`src/rtl/uart_cmd_pkg.sv`:
```
// Shared constants for the UART register-access command responder:
// frame sync bytes, command and status codes, and the FSM state encoding.
package uart_cmd_pkg;

  localparam logic [7:0] SYNC_BYTE  = 8'hA5;
  localparam logic [7:0] RSYNC_BYTE = 8'h5A;

  localparam logic [7:0] CMD_WRITE = 8'h01;
  localparam logic [7:0] CMD_READ  = 8'h02;

  localparam logic [7:0] STATUS_OK      = 8'h00;
  localparam logic [7:0] STATUS_BAD_CHK = 8'h01;
  localparam logic [7:0] STATUS_BAD_CMD = 8'h02;
  localparam logic [7:0] STATUS_TIMEOUT = 8'h03;

  typedef enum logic [2:0] {
    ST_IDLE = 3'd0,
    ST_CMD  = 3'd1,
    ST_ADDR = 3'd2,
    ST_DATA = 3'd3,
    ST_CHK  = 3'd4,
    ST_BUS  = 3'd5,
    ST_RESP = 3'd6
  } state_e;

endpackage

```
`src/rtl/uart_cmd_timeout.sv`:
```
// Loadable down-counter; expired_c pulses on an enabled cycle once the count
// has run down to zero.
module uart_cmd_timeout #(
  parameter int unsigned WIDTH = 8
) (
  input  logic             clk,
  input  logic             rstb,
  input  logic             load,
  input  logic [WIDTH-1:0] load_value,
  input  logic             en,
  output logic             expired_c
);

  logic [WIDTH-1:0] count_q;

  always_ff @(posedge clk or negedge rstb) begin
    if (!rstb) begin
      count_q <= '0;
    end else if (load) begin
      count_q <= load_value;
    end else if (en && (count_q != '0)) begin
      count_q <= count_q - WIDTH'(1);
    end
  end

  assign expired_c = en && !load && (count_q == '0);

endmodule

```
`src/rtl/uart_cmd_responder.sv`:
```
// Parses register read/write frames from the UART RX buffer, runs them on the
// register bus and streams a response frame into the UART TX buffer.
module uart_cmd_responder
  import uart_cmd_pkg::*;
#(
  parameter int unsigned BITLEN       = 8,
  parameter int unsigned ADDR_WIDTH   = 8,
  parameter int unsigned DATA_WIDTH   = 32,
  parameter int unsigned ACK_TIMEOUT  = 1024,
  parameter int unsigned IDLE_TIMEOUT = 100_000
) (
  input  logic                  clk,
  input  logic                  rstb,
  input  logic [BITLEN-1:0]     rx_data,
  input  logic                  rx_empty,
  output logic                  rx_read,
  output logic [BITLEN-1:0]     tx_data,
  output logic                  tx_write,
  input  logic                  tx_full,
  output logic [ADDR_WIDTH-1:0] reg_addr,
  output logic [DATA_WIDTH-1:0] reg_wdata,
  output logic                  reg_wr,
  output logic                  reg_rd,
  input  logic [DATA_WIDTH-1:0] reg_rdata,
  input  logic                  reg_ack,
  output logic                  busy
);

  localparam int unsigned DATA_BYTES = DATA_WIDTH / BITLEN;
  localparam int unsigned RESP_BYTES = DATA_BYTES + 3;
  localparam int unsigned RESP_W     = RESP_BYTES * BITLEN;
  localparam int unsigned CNT_W      = $clog2(DATA_BYTES + 1);
  localparam int unsigned LEN_W      = $clog2(RESP_BYTES + 1);
  localparam int unsigned IDLE_W     = $clog2(IDLE_TIMEOUT + 1);
  localparam int unsigned ACK_W      = $clog2(ACK_TIMEOUT + 1);

  state_e                state_q, state_d;
  logic [BITLEN-1:0]     chk_q, chk_d;
  logic [CNT_W-1:0]      cnt_q, cnt_d;
  logic                  is_write_q, is_write_d;
  logic [ADDR_WIDTH-1:0] addr_q, addr_d;
  logic [DATA_WIDTH-1:0] wdata_q, wdata_d;
  logic                  wr_q, wr_d;
  logic                  rd_q, rd_d;
  logic [RESP_W-1:0]     resp_q, resp_d;
  logic [LEN_W-1:0]      left_q, left_d;
  logic                  run_q;

  logic                  rx_state_c;
  logic                  frame_state_c;
  logic                  idle_en_c;
  logic                  idle_exp_c;
  logic                  ack_load_c;
  logic                  ack_en_c;
  logic                  ack_exp_c;
  logic [BITLEN-1:0]     rdata_xor_c;

  // Error and write-OK responses: sync, status, status as checksum
  function automatic logic [RESP_W-1:0] short_resp(input logic [7:0] status);
    return {RSYNC_BYTE, status, status, {(RESP_W - 24){1'b0}}};
  endfunction

  always_comb begin
    rdata_xor_c = STATUS_OK;
    for (int i = 0; i < DATA_BYTES; i++) begin
      rdata_xor_c = rdata_xor_c ^ reg_rdata[i*BITLEN +: BITLEN];
    end
  end

  assign rx_state_c    = (state_q == ST_IDLE) || (state_q == ST_CMD) ||
                         (state_q == ST_ADDR) || (state_q == ST_DATA) ||
                         (state_q == ST_CHK);
  assign frame_state_c = rx_state_c && (state_q != ST_IDLE);

  uart_cmd_timeout #(.WIDTH(IDLE_W)) u_idle_timeout (
    .clk        (clk),
    .rstb       (rstb),
    .load       (rx_read),
    .load_value (IDLE_W'(IDLE_TIMEOUT - 1)),
    .en         (idle_en_c),
    .expired_c  (idle_exp_c)
  );

  uart_cmd_timeout #(.WIDTH(ACK_W)) u_ack_timeout (
    .clk        (clk),
    .rstb       (rstb),
    .load       (ack_load_c),
    .load_value (ACK_W'(ACK_TIMEOUT)),
    .en         (ack_en_c),
    .expired_c  (ack_exp_c)
  );

  // State and datapath registers; run_q keeps rx_read low while reset is held
  always_ff @(posedge clk or negedge rstb) begin
    if (!rstb) begin
      state_q    <= ST_IDLE;
      chk_q      <= '0;
      cnt_q      <= '0;
      is_write_q <= 1'b0;
      addr_q     <= '0;
      wdata_q    <= '0;
      wr_q       <= 1'b0;
      rd_q       <= 1'b0;
      resp_q     <= '0;
      left_q     <= '0;
      run_q      <= 1'b0;
    end else begin
      state_q    <= state_d;
      chk_q      <= chk_d;
      cnt_q      <= cnt_d;
      is_write_q <= is_write_d;
      addr_q     <= addr_d;
      wdata_q    <= wdata_d;
      wr_q       <= wr_d;
      rd_q       <= rd_d;
      resp_q     <= resp_d;
      left_q     <= left_d;
      run_q      <= 1'b1;
    end
  end

  // Parser, bus sequencer and response serializer
  always_comb begin
    state_d    = state_q;
    chk_d      = chk_q;
    cnt_d      = cnt_q;
    is_write_d = is_write_q;
    addr_d     = addr_q;
    wdata_d    = wdata_q;
    wr_d       = 1'b0;
    rd_d       = 1'b0;
    resp_d     = resp_q;
    left_d     = left_q;
    rx_read    = 1'b0;
    tx_write   = 1'b0;
    idle_en_c  = 1'b0;
    ack_load_c = 1'b0;
    ack_en_c   = 1'b0;

    if (run_q && rx_state_c && !rx_empty) begin
      rx_read = 1'b1;
    end
    if (frame_state_c && rx_empty) begin
      idle_en_c = 1'b1;
    end

    case (state_q)
      ST_IDLE: begin
        if (rx_read && (rx_data == SYNC_BYTE)) begin
          state_d = ST_CMD;
          chk_d   = '0;
          cnt_d   = '0;
        end
      end
      ST_CMD: begin
        if (rx_read) begin
          chk_d = chk_q ^ rx_data;
          if (rx_data == CMD_WRITE) begin
            is_write_d = 1'b1;
            state_d    = ST_ADDR;
          end else if (rx_data == CMD_READ) begin
            is_write_d = 1'b0;
            state_d    = ST_ADDR;
          end else begin
            resp_d  = short_resp(STATUS_BAD_CMD);
            left_d  = LEN_W'(3);
            state_d = ST_RESP;
          end
        end
      end
      ST_ADDR: begin
        if (rx_read) begin
          chk_d   = chk_q ^ rx_data;
          addr_d  = ADDR_WIDTH'(rx_data);
          state_d = is_write_q ? ST_DATA : ST_CHK;
        end
      end
      ST_DATA: begin
        if (rx_read) begin
          chk_d   = chk_q ^ rx_data;
          wdata_d = {wdata_q[DATA_WIDTH-BITLEN-1:0], rx_data};
          cnt_d   = cnt_q + CNT_W'(1);
          if (cnt_q == CNT_W'(DATA_BYTES - 1)) begin
            state_d = ST_CHK;
          end
        end
      end
      ST_CHK: begin
        if (rx_read) begin
          if (rx_data == chk_q) begin
            wr_d       = is_write_q;
            rd_d       = !is_write_q;
            ack_load_c = 1'b1;
            state_d    = ST_BUS;
          end else begin
            resp_d  = short_resp(STATUS_BAD_CHK);
            left_d  = LEN_W'(3);
            state_d = ST_RESP;
          end
        end
      end
      ST_BUS: begin
        ack_en_c = 1'b1;
        if (reg_ack) begin
          if (is_write_q) begin
            resp_d = short_resp(STATUS_OK);
            left_d = LEN_W'(3);
          end else begin
            resp_d = {RSYNC_BYTE, STATUS_OK, reg_rdata, rdata_xor_c};
            left_d = LEN_W'(RESP_BYTES);
          end
          state_d = ST_RESP;
        end else if (ack_exp_c) begin
          resp_d  = short_resp(STATUS_TIMEOUT);
          left_d  = LEN_W'(3);
          state_d = ST_RESP;
        end
      end
      ST_RESP: begin
        if (!tx_full) begin
          tx_write = 1'b1;
          resp_d   = {resp_q[RESP_W-BITLEN-1:0], {BITLEN{1'b0}}};
          left_d   = left_q - LEN_W'(1);
          if (left_q == LEN_W'(1)) begin
            state_d = ST_IDLE;
          end
        end
      end
      default: begin
        state_d = ST_IDLE;
      end
    endcase

    // Abandon a stalled frame silently
    if (idle_exp_c) begin
      state_d = ST_IDLE;
    end
  end

  assign tx_data   = resp_q[RESP_W-1 -: BITLEN];
  assign reg_addr  = addr_q;
  assign reg_wdata = wdata_q;
  assign reg_wr    = wr_q;
  assign reg_rd    = rd_q;
  assign busy      = (state_q != ST_IDLE);

endmodule

```
`config.mk`:
```
export PLATFORM = asap7
export DESIGN_NAME = uart_cmd_responder
export DESIGN_NICKNAME = d
export VERILOG_FILES = /design/src/rtl/uart_cmd_pkg.sv /design/src/rtl/uart_cmd_timeout.sv /design/src/rtl/uart_cmd_responder.sv
export SDC_FILE = /design/constraint.sdc
export NUM_CORES = 1
export LEC_CHECK = 0
export ABC_AREA = 1
export BUFFER_PORTS_ARGS = -buffer_cell BUFx2_ASAP7_75t_R
export CORE_ASPECT_RATIO = 1.25
export CORE_MARGIN = 2
export CORE_UTILIZATION = 30
export CORNER = TC
export CTS_BUF_LIST = BUFx4_ASAP7_75t_R BUFx8_ASAP7_75t_R BUFx16f_ASAP7_75t_R
export DETAILED_ROUTE_END_ITERATION = 10
export PLACE_DENSITY = 0.54
export SYNTH_ARGS = -nofsm -noshare
export SYNTH_HDL_FRONTEND = slang
export SYNTH_SLANG_ARGS = --single-unit
```
`constraint.sdc`:
```
# times in ps, capacitances in fF
create_clock -name clk -period 285 [get_ports clk]
set_clock_uncertainty 10 [all_clocks]
set_input_delay 57 -clock clk [delete_from_list [all_inputs] [get_ports clk]]
set_output_delay 57 -clock clk [all_outputs]
set_load 5 [all_outputs]
```
==> results.sh <==
export IMPL_diodes=0
export IMPL_critical_path_max_stage_delay_ps=57
export IMPL_fin_crit_ps=333.8
export IMPL_drcViolationCount=0
export IMPL_fin_crit_sh=1.171
export IMPL_cpLargestDelayFamily="buffers and inverters"
export IMPL_via_per_inst=6.103
export IMPL_slew_violations=0
export IMPL_hold_violations=0
export IMPL_startpoint_type="flop"
export IMPL_regArea_sq_um=54.97
export IMPL_cts_root_buf="BUFx8"
export IMPL_crit_path_max_fanout=6
export IMPL_grt_pass1_vias=8722
export IMPL_critPathSlowestCell="DFFASRHQNx1"
export IMPL_postLayoutCellArea_sq_um=180.7
export IMPL_cp_startpoint="state_q[2]"
export IMPL_maxCapViolations=0
export IMPL_clkLatencyLatePin_ps=81
export IMPL_cp_common_cell="NAND2x2"
export IMPL_grt_max_degree=57
export IMPL_crit_arrival_ps=382
export IMPL_ctsHtreeMaxLevel=4
export IMPL_dr_pass1_iters=3
export IMPL_setup_viol=91
export IMPL_num_nets_final=1370
export IMPL_place_area_sq_um=160.6
export IMPL_fin_util=0.4142
export IMPL_die_w_um=22.86
export IMPL_cts_buffer_depth=2
export IMPL_fp_row_count=86
export IMPL_yosysTopAreaCell="DFFASRHQNx1"
export IMPL_synth_area_leaders="DFFASRHQNx1 41%, NAND2x2 9.8%, NAND3x1 7.6%, AO21x1 4.9%, INVx1 4.6%"
export IMPL_hp_class="in2async"
export IMPL_drive_gt1_frac=0.4096
export IMPL_rsz0062_at_grt="true"
export IMPL_dieHeight_um=27.57
export IMPL_die_area_sq_um=630.1
export IMPL_syn2layout_area_growth_pct=35.55
export IMPL_power_density_nw_per_um2=18320
export IMPL_synth_cells=918
export IMPL_num_vias=9216
export IMPL_failed_checks="setup timing"
export IMPL_drt_iter0_drc=129
export IMPL_p_leak_nw=160.7
export IMPL_nFillCells=2175
export IMPL_synth_top_area_frac=0.4122
export IMPL_ir_drop_mv=7.599
export IMPL_relSlewSlack=0.4726
export IMPL_grt_first_pass_wirelength_um=4585
export IMPL_critPathRequiredTime_ps=333
export IMPL_cp_end_kind="flop"
export IMPL_core_area_sq_um=436.4
export IMPL_multi_input_area_sq_um=68.86
export IMPL_path_buf_inv=6
export IMPL_ant_nets=0
export IMPL_port_buffers=97
export IMPL_fmax_ghz=2.996
export IMPL_clk_pin_slew_ps=12
export IMPL_worst_slack_ps=-48.81
export IMPL_r2r_start="state_q[2]"
export IMPL_status="finished, violations left"
export IMPL_pin_count=98
export IMPL_final_cells=1510
export IMPL_wire_per_inst_um=1.952
export IMPL_synth_area_sq_um=133.3
export IMPL_ys_ff_latch=145
export IMPL_cts_tree="done"
export IMPL_start_util=0.3056
export IMPL_cp_cell_sequence="BUFx6f > INVx6 > BUFx12f > OR3x1 > BUFx3 > OA21x2 > NAND2x2 > BUFx6f > BUFx16f > NAND2x2 > NAND2x2"
export IMPL_grt_overflow=0
export IMPL_critical_path_class="reg2reg"
export IMPL_cts_made_buffers=17
export IMPL_synth_seq_area_share=0.4122
export IMPL_routabilityCongestion=0.5539
export IMPL_post_place_ws_ps=-50.33
export IMPL_grt_usage=0.05664
export IMPL_tightestPinTransition_ps=168.8
export IMPL_yosys_warnings=1
export IMPL_cts_sinks=145
export IMPL_dp_hpwl_um=2116
export IMPL_dp_cells=1413
export IMPL_synth_distinct_cells=36
export IMPL_wirelength_um=2947
export IMPL_synth_avg_cell_area_sq_um=0.1452
==> stage by stage <==
step | TNS [ps] | hold slack, ps | power, W
CTS | -3564 | 7.422 | 0.003157
global placement | -3365 | 46.85 | 0.002213
floorplan | -2081 | 25.84 | 0.001850
global route | -4013 | 6.756 | 0.003435
finish | -3212 | 7.725 | 0.003311
detailed placement | -3544 | 46.59 | 0.002216
==> worst register-to-register path, stage by stage (launching register included) <==
cell and delay [ps]:
DFFASRHQNx1 57, BUFx6f 24, INVx6 11, BUFx12f 19, OR3x1 32, BUFx3 22
OA21x2 32, NAND2x2 28, BUFx6f 28, BUFx16f 21, NAND2x2 16, NAND2x2 12
==> layout make-up <==
class,instances,share of cell area
Clock buffer,22,0.03299
Tie cell,146,0.03533
Multi-Input combinational cell,572,0.3810
Inverter,147,0.03840
Sequential cell,145,0.3041
Tap cell,172,0.02775
Clock inverter,10,0.004034
Timing Repair Buffer,296,0.1763
==> worst paths after layout <==
check,end,slack [ps],cells past startpoint
max in group asynchronous,resp_q[21],192,3
min,u_ack_timeout.count_q[4],8,3
max,resp_q[29],-49,11
min reg2reg,u_ack_timeout.count_q[10],47,1
min in group clk,chk_q[1],12,4
max reg2reg,resp_q[29],-49,11
==> power by group <==
group | internal, W | total (W) | switching, W
Combinational | 0.000896 | 0.00187 | 0.000973
Sequential | 0.000635 | 0.000717 | 0.0000820
Clock | 0.000449 | 0.000725 | 0.000276
Total | 0.00198 | 0.00331 | 0.00133
==> registers in the layout, indices dropped and copies added (netlist names), 3 cells and up <==
name	count
resp_q	56
u_idle_timeout.count_q	17
reg_wdata	32
u_ack_timeout.count_q	11
reg_addr	8
cnt_q	3
state_q	3
left_q	3
chk_q	8
==> routing by layer <==
layer,wire [um],GRT usage
M4,219,0.02067
M3,1469,0.1128
M2,1161,0.1237
M7,0,0
M6,0,0
M5,97,0.01908
==> cells in the mapped netlist (all sizes together) <==
cell	instances
NAND2	157
INV	147
DFFASRHQN	145
AO21	83
NAND3	63
BUF	53
NOR2	51
AND3	39
XOR2	34
AND2	32
AO22	31
OAI21	24
AOI21	15
OR3	10
OA21	9
NOR3	5
XNOR2	5
OR4	4
OR2	3
AND4	2
OAI22	2
AND5	1
AOI22	1
OA22	1
TIEHI	1
==> logic make-up (layout without fill, tap and decap cells) <==
family	Yosys count	count (layout)	share of synthesized area
other	1	146	0.0003280
AO/OA/AOI/OAI	166	166	0.1312
flip-flops	145	145	0.4122
XOR/XNOR	39	39	0.04735
AND/OR/NAND/NOR	367	367	0.3209
buffers and inverters	200	475	0.08792
==> repair_timing <==
item	in CTS	in global routing
cloned	8	5
pin swaps	22	26
hold buffers	2	0
hold endpoints to repair	7	0
gates resized for setup	101	49
setup buffers	32	18
endpoints found under the setup margin	131	137
==> placed cells by master, fill, tap and decap left out, types with 4 or more instances in the layout <==
cell / n
NOR3x2: 4
BUFx12f: 23
NAND3x1: 58
OR4x1: 4
XNOR2x2: 5
AO22x1: 30
XOR2x1: 4
OA21x2: 9
AND2x2: 26
DFFASRHQNx1: 145
AO21x1: 74
INVx4: 5
AND3x1: 37
TIEHIx1: 146
NAND2x1: 56
INVx2: 7
AOI21x1: 15
INVx3: 7
NOR2x2: 5
AO21x2: 9
NAND3x2: 5
BUFx2: 95
OR3x1: 10
BUFx3: 120
INVx1: 134
BUFx16f: 17
XOR2x2: 30
BUFx4: 6
NOR2x1: 46
NAND2x2: 101
OAI21x1: 24
AND2x4: 6
BUFx6f: 51
No activity file was read; power rests on OpenSTA's default activity.
